## src/rtl/hash_sample_unpacker.sv

```systemverilog
// Splits 64-bit SHAKE squeeze words into 16-bit little-endian samples on a valid/ready stream.
// Define HASH_UNPACK_MASK_LOGQ_EN to clear the sample bits above LOGQ.
module hash_sample_unpacker #(
    parameter int WORDS_PER_BLOCK = 21,
    parameter int LOGQ            = 15,
    parameter int CNT_W           = 16
) (
    input  logic             clk,
    input  logic             rst,
    input  logic             start,
    input  logic [CNT_W-1:0] num_samples,
    input  logic             block_rdy,
    output logic             dout_en,
    input  logic [0:63]      hash_64in,
    output logic             squeeze_req,
    output logic [15:0]      sample_out,
    output logic             sample_valid,
    input  logic             sample_ready,
    output logic             busy,
    output logic             done
);

    localparam int WL_W = $clog2(WORDS_PER_BLOCK + 1);

    typedef enum logic [2:0] {
        IDLE,
        WAIT_BLK,
        FETCH,
        EMIT,
        DONE
    } state_t;

    state_t           state;
    state_t           state_next;
    logic [63:0]      hold;
    logic [63:0]      word;
    logic [1:0]       lane;
    logic [WL_W-1:0]  words_left;
    logic [CNT_W-1:0] remaining;
    logic             handshake;
    logic             last;

    // Reorder so that hold[16k +: 16] is sample k.
    function automatic logic [63:0] unpack(input logic [0:63] w);
        logic [63:0] r;
        r = '0;
        for (int j = 0; j < 8; j++) begin
            r[8*j +: 8] = w[8*j +: 8];
        end
        return r;
    endfunction

    function automatic logic [15:0] pick(input logic [63:0] w, input logic [1:0] k);
        logic [15:0] s;
        s = w[16*k +: 16];
`ifdef HASH_UNPACK_MASK_LOGQ_EN
        s = s & 16'((32'd1 << LOGQ) - 32'd1);
`endif
        return s;
    endfunction

    assign word      = unpack(hash_64in);
    assign handshake = sample_valid && sample_ready;
    assign last      = (remaining == CNT_W'(1));

    always_comb begin
        state_next  = state;
        dout_en     = 1'b0;
        squeeze_req = 1'b0;
        busy        = (state == WAIT_BLK) || (state == FETCH) || (state == EMIT);
        done        = (state == DONE);
        unique case (state)
            IDLE: begin
                if (start) begin
                    state_next = (num_samples != '0) ? WAIT_BLK : DONE;
                end
            end
            WAIT_BLK: begin
                if (block_rdy) begin
                    state_next = FETCH;
                end
            end
            FETCH: begin
                // Strobes are gated by rst so they drop in the reset cycle itself.
                if (words_left != '0) begin
                    dout_en    = !rst;
                    state_next = EMIT;
                end else begin
                    squeeze_req = !rst;
                    state_next  = WAIT_BLK;
                end
            end
            EMIT: begin
                if (handshake) begin
                    if (last) begin
                        state_next = DONE;
                    end else if (lane == 2'd3) begin
                        state_next = FETCH;
                    end
                end
            end
            DONE: begin
                state_next = IDLE;
            end
            default: begin
                state_next = IDLE;
            end
        endcase
    end

    always_ff @(posedge clk) begin
        if (rst) begin
            state        <= IDLE;
            hold         <= '0;
            lane         <= '0;
            words_left   <= '0;
            remaining    <= '0;
            sample_out   <= '0;
            sample_valid <= 1'b0;
        end else begin
            state <= state_next;
            unique case (state)
                IDLE: begin
                    if (start && num_samples != '0) begin
                        remaining  <= num_samples;
                        words_left <= '0;
                    end
                end
                WAIT_BLK: begin
                    if (block_rdy) begin
                        words_left <= WL_W'(WORDS_PER_BLOCK);
                    end
                end
                FETCH: begin
                    if (words_left != '0) begin
                        hold         <= word;
                        words_left   <= words_left - WL_W'(1);
                        lane         <= '0;
                        sample_out   <= pick(word, 2'd0);
                        sample_valid <= 1'b1;
                    end
                end
                EMIT: begin
                    if (handshake) begin
                        remaining <= remaining - CNT_W'(1);
                        lane      <= lane + 2'd1;
                        if (last || lane == 2'd3) begin
                            sample_valid <= 1'b0;
                        end else begin
                            sample_out <= pick(hold, lane + 2'd1);
                        end
                    end
                end
                default: begin
                end
            endcase
        end
    end

endmodule
```

## config.mk

```make
export PLATFORM = asap7
export DESIGN_NAME = hash_sample_unpacker
export DESIGN_NICKNAME = d
export VERILOG_FILES = /design/src/rtl/hash_sample_unpacker.sv
export SDC_FILE = /design/constraint.sdc
export NUM_CORES = 1
export LEC_CHECK = 0
export BUFFER_PORTS_ARGS = -buffer_cell BUFx2_ASAP7_75t_R
export CAP_MARGIN = 10
export CORE_MARGIN = 1
export CORE_UTILIZATION = 57
export CORNER = TC
export CTS_CLUSTER_SIZE = 30
export DETAILED_ROUTE_END_ITERATION = 8
export GPL_ROUTABILITY_DRIVEN = 0
export PLACE_DENSITY = 0.82
export SYNTH_ARGS = -nofsm -noshare
export SYNTH_HDL_FRONTEND = slang
export SYNTH_SLANG_ARGS = --single-unit
```

## constraint.sdc

```tcl
# times in ps, capacitances in fF
create_clock -name clk -period 360 [get_ports clk]
set_clock_uncertainty 5 [all_clocks]
set_input_delay 18 -clock clk [delete_from_list [all_inputs] [get_ports clk]]
set_output_delay 18 -clock clk [all_outputs]
set_load 5 [all_outputs]
```

==> impl_metrics.yaml, run 1 <==
timing:
  finalCritPeriodShare_pct: 94.2
  period_minus_slack_ps: 339
  tightestPinTransition_ps: 132
  finalMaxSlewViolations: 0
  max-slew-margin-rel_pct: 58.7
  max_freq_mhz: 2950
  hold_viol_final: 0
  fin_hold_ws_ps: 4.50
  setup_viol_count_final: 0
  rsz0062_at_grt: "no"
  setup-tns-final_ps: 0
floorplanning:
  io_pins: 106
  die_area_um2: 196
  core_area_um2: 142
  chipWidth_um: 14.0
  initial_core_util_pct: 57.8
  rows: 44
  die_height_um: 14.0
detailed_routing:
  wl_m3_um: 997
  drc: 0
  wl_per_cell_um: 2.08
  first_pass_iters: 4
  wl_m4_um: 202
  first_iter_violations: 255
  viasPerCell: 7.57
  postRouteAntennaNets: 0
  drt-m2-wl_um: 606
  routed_wl_um: 1900
  vias: 6926
setup_path:
  max_stage_delay_ps: 68
  path_buf_inv: 2
  required_ps: 337
  critPathTopFamily: "simple AND/OR/NAND/NOR gates"
  crit_chain: "AND4x1, AND2x4, BUFx4f, AND3x1, BUFx2"
  crit_path_end_kind: "primary output"
  criticalPathCategory: "reg -> out"
  start_kind: "register"
  cpMaxStageDelayCell: "DFFHQNx1"
  worstPathArrival_ps: 316
  crit_fanout: 33
synthesis:
  yosysMostFrequentCell: "DFFHQNx1"
  syn-num-nets: 720
  ys_types: 36
  synth.top_cell.area_share_pct: 38.0
  async_flop_share_pct: 0
  yosys.area.top_type: "DFFHQNx1"
  yosysWarnings: 1
  ys_ff_latch: 107
  synthCells: 635
  avgSynthCellArea_um2: 0.129
  ys_top_cells_by_area: "DFFHQNx1, OA211x2, AND3x1, BUFx2, NAND2x1"
  ys_seq_area_share_pct: 38.0
  syn_area_um2: 82.0
  synth_flop_cell: "DFFHQNx1"
  synth_common_cells: "DFFHQNx1, OA211x2, INVx1, BUFx2, AND3x1"
clock_network:
  root_buffer: "BUFx4"
  clk_pin_slew_worst_paths_ps: 32
  cts.sinks: 107
  numCtsBuffers: 9
  cts_tree: "built"
  htreeDepth: 3
  clockBufferDepth: 2
  clock_latency_ps: 71
placement:
  hpwl_um: 1270
  io_buffers: 105
finish:
  finalNetCount: 907
  post_route_cells_drive_above_1_share_pct: 48.0
  fill_cells: 683
  diodes: 0
  area_delta_synth_final_pct: 21.4
min_path:
  hp-class: "in -> reg"
power_and_ir_drop:
  p_leak_nw: 89.2
  ir_worst_vdd_mv: 3.55
  pwr_density_cell_nw_per_um2: 10800
global_route:
  grt_max_degree: 67
  grt_usage_pct: 11.9
  grt_overflow: 0
  grt_pass1_vias: 6754
  grt_pass1_wl_um: 3040
run:
  drv_cap: 0
status:
  outcome: "completed"
## final cells by class
| class | count | area [um2] | area share, % |
|---|---|---|---|
| Multi-Input combinational cell | 404 | 43.0 | 43.2 |
| Sequential cell | 107 | 31.2 | 31.4 |
| Timing Repair Buffer | 236 | 17.8 | 17.8 |
| Inverter | 64 | 2.81 | 2.83 |
| Tap cell | 88 | 2.57 | 2.58 |
| Clock buffer | 11 | 1.24 | 1.25 |
| Clock inverter | 5 | 0.919 | 0.923 |
## cell usage in the layout (no fill, tap or decap), types with 2 or more instances in the layout
master and n:
AO32x2 3, BUFx6f 3, OAI22x1 17, AOI21x1 8, INVx5 2, OAI21x1 11
AO21x1 15, OR2x2 21, NAND2x1 40, AND3x1 45, BUFx2 220, AND2x2 16
BUFx3 11, OR3x1 35, AO221x1 17, AND5x1 2, AO32x1 10, CKINVDCx5p33 2
AO22x1 3, AOI221x1 4, AND4x1 12, DFFHQNx1 107, AOI211x1 2, OA21x2 10
BUFx10 2, BUFx4 9, BUFx4f 2, INVx1 63, NOR2x1 14, OA211x2 86
OR4x1 24
## worst paths after layout
| kind | start | to | slack, ps | cells after the start |
|---|---|---|---|---|
| max | words_left[2] | squeeze_req | 21 | 5 |
| min | rst | remaining[7] | 5 | 3 |
| max reg2reg | remaining[9] | sample_out[12] | 29 | 5 |
| min reg2reg | remaining[5] | remaining[5] | 64 | 1 |
## metrics by stage
step / cell area, um2 / power, mW / std cells / worst slack [ps] / util (%)
3_3_place_gp: 88.8 / 0.853 / 783 / 45.5 / 62.6
2_1_floorplan: 82.0 / 0.812 / 635 / 68.4 / -
4_1_cts: 99.4 / 1.06 / 914 / 10.5 / 70.1
5_1_grt: 99.5 / 1.10 / 915 / 6.20 / 70.2
3_5_place_dp: 88.8 / 0.859 / 783 / 39.8 / 62.6
6_report: 99.5 / 1.07 / 915 / 21.0 / 70.2
## logic make-up (layout without fill, tap and decap cells)
kind of cell / after synthesis / in the layout / synth area share [%]
and+or+nand+nor: 214 / 214 / 24.0
AOI/OAI and AO/OA: 189 / 189 / 28.2
buffers and inverters: 124 / 316 / 9.56
DFF: 107 / 107 / 38.0
xor gates and xnor gates: 1 / 1 / 0.196
## worst reg2reg max path, delay by kind of cell, from the launching register on
family | cells | stage delay (ps)
compound gates | 3 | 156
flops | 1 | 76
simple gates | 2 | 91
## flip-flops by register name (all words and copies together) (netlist names)
name / count
state: 3
lane: 2
hold: 64
words_left: 5
remaining: 16
sample_out: 16
sample_valid: 1
## where the power goes
part / leakage (nW) / switching (mW) / total (mW) / internal, mW
Clock: 2.13 / 0.127 / 0.198 / 0.0711
Combinational: 63.4 / 0.215 / 0.396 / 0.180
Sequential: 23.6 / 0.0361 / 0.476 / 0.440
Total: 89.2 / 0.379 / 1.07 / 0.692
## metal layers
layer | part of all wire (%) | global-route usage, %
M5 | 5.1 | 4.82
M6 | 0 | 0
M4 | 11 | 3.54
M3 | 52 | 26.0
M2 | 32 | 23.4
M7 | 0 | 0
## repair_timing
action / CTS / global route
resized for setup: 0 / 2
hold buffers: 114 / 1
setup endpoints to repair: 1 / 2
gates cloned: 0 / 0
endpoints found under the hold margin: 79 / 1
setup buffers: 1 / 0
No activity file was read; power rests on OpenSTA's default activity.
==> run 2: changes to the inputs <==
--- a/config.mk
+++ b/config.mk
@@ -7,13 +7,12 @@
 export LEC_CHECK = 0
 export BUFFER_PORTS_ARGS = -buffer_cell BUFx2_ASAP7_75t_R
 export CAP_MARGIN = 10
-export CORE_MARGIN = 1
-export CORE_UTILIZATION = 57
+export CORE_UTILIZATION = 55
 export CORNER = TC
 export CTS_CLUSTER_SIZE = 30
 export DETAILED_ROUTE_END_ITERATION = 8
 export GPL_ROUTABILITY_DRIVEN = 0
-export PLACE_DENSITY = 0.82
+export PLACE_DENSITY = 0.79
 export SYNTH_ARGS = -nofsm -noshare
 export SYNTH_HDL_FRONTEND = slang
 export SYNTH_SLANG_ARGS = --single-unit
==> impl_metrics.yaml, run 2 (same netlist as run 1, synthesis figures left out) <==
min_path:
  hold_end: "remaining[11]"
  hold_depth: 5
  hp-class: "in -> reg"
  hold_start: "num_samples[11]"
finish:
  area_delta_synth_final_pct: 20.4
  regMostFlops: "hold"
  finalNetCount: 905
  fin_util_pct: 68.4
  largest_register_ffs: 64
  layout_commonest_cell: "BUFx2"
  mostFrequentLayoutCells: "BUFx2, DFFHQNx1, OA211x2"
  post_route_cells_drive_above_1_share_pct: 47.9
  diodes: 0
  design_area_um2: 98.7
  fill_cells: 710
  fin_cells: 912
  top_regs: "hold: 64 flops, remaining: 16 flops, sample_out: 16 flops"
detailed_routing:
  wl_m3_um: 1010
  wl_per_cell_um: 2.07
  drt-m2-wl_um: 628
  wl_m4_um: 166
  first_iter_violations: 220
  routed_wl_um: 1890
  postRouteAntennaNets: 0
  drc: 0
  viasPerCell: 7.45
  first_pass_iters: 4
  top_layer_used: "M6"
  vias: 6793
floorplanning:
  initial_core_util_pct: 56.8
  io_pins: 106
  rows: 44
  core_area_um2: 144
  die_area_um2: 202
  die_height_um: 14.2
  chipWidth_um: 14.2
clock_network:
  numCtsBuffers: 9
  clk_pin_slew_worst_paths_ps: 29
  cts_tree: "built"
  htreeDepth: 3
  root_buffer: "BUFx4"
  cts.sinks: 107
  clockBufferDepth: 2
  clock_latency_ps: 70
timing:
  setup_viol_count_final: 0
  tightestPinTransition_ps: 132
  max-slew-margin-rel_pct: 58.7
  max_freq_mhz: 2840
  finalCritPeriodShare_pct: 97.8
  rsz0062_at_grt: "no"
  setup-tns-final_ps: 0
  finalMaxSlewViolations: 0
  hold_viol_final: 0
  period_minus_slack_ps: 352
global_route:
  grt_usage_pct: 11.5
  grt_overflow: 0
  grt_pass1_wl_um: 2980
  grt_max_degree: 67
  grt_pass1_vias: 6495
power_and_ir_drop:
  p_leak_nw: 88.7
  ir_worst_vdd_mv: 3.45
  pwr_density_cell_nw_per_um2: 10700
  total_power_mw: 1.06
placement:
  placed_cell_area_um2: 88.7
  hpwl_um: 1280
  io_buffers: 105
  dp.cells: 783
run:
  drv_cap: 0
setup_path:
  worstPathArrival_ps: 412
  criticalPathCategory: "reg -> reg"
  required_ps: 420
  reg2reg_slack_ps: 8
  start_kind: "register"
  crit_fanout: 46
  crit_path_end_kind: "register"
  ff2ff_path_depth: 5
  reg2reg_from: "state[1]"
  r2r_end: "sample_out[13]"
status:
  outcome: "completed"
run 2: cell types whose count changed in the layout (fill, tap and decap cells not counted), sizes merged:
cell | previous run | this run
CKINVDC | 2 | 0
BUF | 247 | 246
run 2: how the worst max path moves through the flow:
stage             startpoint              to  slack [ps]  cells past startpoint
2_1_floorplan   remaining[9]  sample_out[10]          68                      6
5_1_grt             state[1]  sample_out[13]         0.5                      5
6_report            state[1]  sample_out[13]           8                      5
3_5_place_dp        state[1]  sample_out[13]          28                      5
3_3_place_gp        state[1]  sample_out[12]          38                      5
4_1_cts        words_left[0]     squeeze_req           4                      5
run 2: where the power goes:
group | internal (mW) | switching [mW] | total [mW]
Sequential | 0.440 | 0.0368 | 0.477
Combinational | 0.180 | 0.213 | 0.393
Clock | 0.0672 | 0.118 | 0.186
Total | 0.688 | 0.369 | 1.06
run 2: per-stage QoR:
step	worst slack, ps	hold slack (ps)
final	8.03	1.84
after global routing	0.526	1.53
after CTS	3.85	1.02
after floorplan	68.4	32.4
after detailed placement	28.4	49.0
after global placement	38.0	48.9
run 2: cell type report:
class	count	area [um2]	share of cell area (%)
Inverter	64	2.81	2.85
Timing Repair Buffer	234	17.5	17.8
Tap cell	88	2.57	2.60
Clock inverter	3	0.277	0.281
Multi-Input combinational cell	404	43.0	43.6
Clock buffer	12	1.27	1.29
Sequential cell	107	31.2	31.6
run 2: critical path, cell delays in order (launching register included):
cell and delay (ps):
DFFHQNx1 85, INVx1 37, AND3x1 30, BUFx3 48, AOI21x1 70, OA211x2 54
run 2: metal layers:
metal  vias up  global-route usage, %
M1        2687                      -
M2        3591                   22.7
M3         425                   25.6
M4          88                   3.61
M5           2                   3.74
M6           0                      0
M7           -                      0
run 2: timing repair:
item,CTS,global route
hold endpoints to repair,79,0
setup buffers,0,2
hold buffers,112,0
gates resized for setup,2,0
setup endpoints to repair,1,1
==> run 3: changes to the inputs <==
--- a/config.mk
+++ b/config.mk
@@ -13,6 +13,7 @@
 export DETAILED_ROUTE_END_ITERATION = 8
 export GPL_ROUTABILITY_DRIVEN = 0
 export PLACE_DENSITY = 0.79
+export SETUP_SLACK_MARGIN = 10.0
 export SYNTH_ARGS = -nofsm -noshare
 export SYNTH_HDL_FRONTEND = slang
 export SYNTH_SLANG_ARGS = --single-unit
==> impl_metrics.yaml, run 3 (same netlist as run 1, synthesis figures left out) <==
placement:
  hpwl_um: 1280
  dp.cells: 783
  io_buffers: 105
detailed_routing:
  first_pass_iters: 4
  first_iter_violations: 204
  postRouteAntennaNets: 0
  viasPerCell: 7.55
  routed_wl_um: 1890
  wl_per_cell_um: 2.07
  drc: 0
  vias: 6884
global_route:
  grt_pass1_wl_um: 2980
  grt_max_degree: 67
  grt_overflow: 0
  grt_pass1_vias: 6499
  grt_usage_pct: 11.5
finish:
  area_delta_synth_final_pct: 20.5
  diodes: 0
  fin_cells: 912
  largest_register_ffs: 64
  fill_cells: 709
  multi_input_area_um2: 43.0
  regMostFlops: "hold"
  layout_commonest_cell: "BUFx2"
  post_route_cells_drive_above_1_share_pct: 47.9
  register_area_um2: 31.2
  mostFrequentLayoutCells: "BUFx2, DFFHQNx1, OA211x2"
  top_regs: "hold: 64 flops, remaining: 16 flops, sample_out: 16 flops"
  finalNetCount: 905
setup_path:
  required_ps: 337
  crit_path_end_kind: "primary output"
  crit_chain: "AND4x1, AND2x4, BUFx4f, AND3x1, BUFx2"
  critPathTopFamily: "simple AND/OR/NAND/NOR gates"
  start_kind: "register"
  criticalPathCategory: "reg -> out"
  crit_fanout: 33
  max_stage_delay_ps: 68
  cpMaxStageDelayCell: "DFFHQNx1"
  path_buf_inv: 2
  worstPathArrival_ps: 315
clock_network:
  root_buffer: "BUFx4"
  clk_pin_slew_worst_paths_ps: 30
  clock_latency_ps: 70
  clockBufferDepth: 2
  htreeDepth: 3
  cts.sinks: 107
  numCtsBuffers: 9
  cts_tree: "built"
timing:
  period_minus_slack_ps: 338
  hold_viol_final: 0
  rsz0062_at_grt: "yes"
  finalCritPeriodShare_pct: 93.9
  tightestPinTransition_ps: 134
  max-slew-margin-rel_pct: 58.1
  setup_viol_count_final: 0
  finalMaxSlewViolations: 0
  max_freq_mhz: 2960
  setup-tns-final_ps: 0
floorplanning:
  rows: 44
  chipWidth_um: 14.2
  die_height_um: 14.2
  initial_core_util_pct: 56.8
  core_area_um2: 144
  io_pins: 106
  die_area_um2: 202
status:
  outcome: "completed"
min_path:
  hp-class: "in -> reg"
run:
  drv_cap: 0
power_and_ir_drop:
  p_leak_nw: 88.9
  ir_worst_vdd_mv: 3.44
  pwr_density_cell_nw_per_um2: 10700
==> run 3: routing by layer <==
metal / wire length, um / up-vias / GRT usage (%)
M4: 183 / 88 / 3.61
M3: 1010 / 476 / 25.6
M6: 2 / 0 / 0
M5: 84 / 2 / 3.74
M2: 605 / 3631 / 22.7
M1: - / 2687 / -
M7: 0 / - / 0
==> run 3: stage by stage <==
stage	setup slack, ps	cell area (um2)	total power [mW]	hold WS, ps	util (%)
global placement	38.0	88.7	0.853	48.9	61.5
floorplan	68.4	82.0	0.812	32.4	-
global route	9.26	98.8	1.09	1.53	68.4
detailed placement	28.4	88.7	0.858	49.0	61.5
CTS	11.1	98.6	1.05	1.02	68.3
finish	22.0	98.8	1.06	1.70	68.4
==> run 3: where the power goes <==
part	internal (mW)	total, mW	switching (mW)
combinational	0.181	0.395	0.214
clock	0.0672	0.186	0.119
sequential	0.440	0.477	0.0365
total	0.688	1.06	0.369
==> run 3: timing repair <==
| action | CTS | global route |
|---|---|---|
| setup buffers | 1 | 1 |
| pin swaps | 0 | 2 |
| hold endpoints to repair | 79 | 0 |
| endpoints found under the setup margin | 2 | 18 |
| hold buffers | 112 | 0 |
| resized for setup | 1 | 2 |
==> run 3: tightest hold or removal path, stage by stage <==
cell	delay (ps)
BUFx2	15
BUFx2	18
INVx1	7
AO21x1	18
AOI221x1	14
==> run 3: path summary, 6_finish.rpt <==
path,endpoint,depth (start not counted),slack [ps],startpoint
worst max-delay path,squeeze_req,5,22,words_left[2]
worst min-delay path,remaining[11],5,2,num_samples[11]
worst max register to register,sample_out[12],6,35,state[1]
worst min register to register,remaining[5],1,66,remaining[5]
==> run 3: layout make-up <==
class / count / share of cell area (%)
Clock buffer: 12 / 1.28
Clock inverter: 3 / 0.280
Inverter: 64 / 2.85
Multi-Input combinational cell: 404 / 43.6
Sequential cell: 107 / 31.6
Tap cell: 88 / 2.60
Timing Repair Buffer: 234 / 17.8
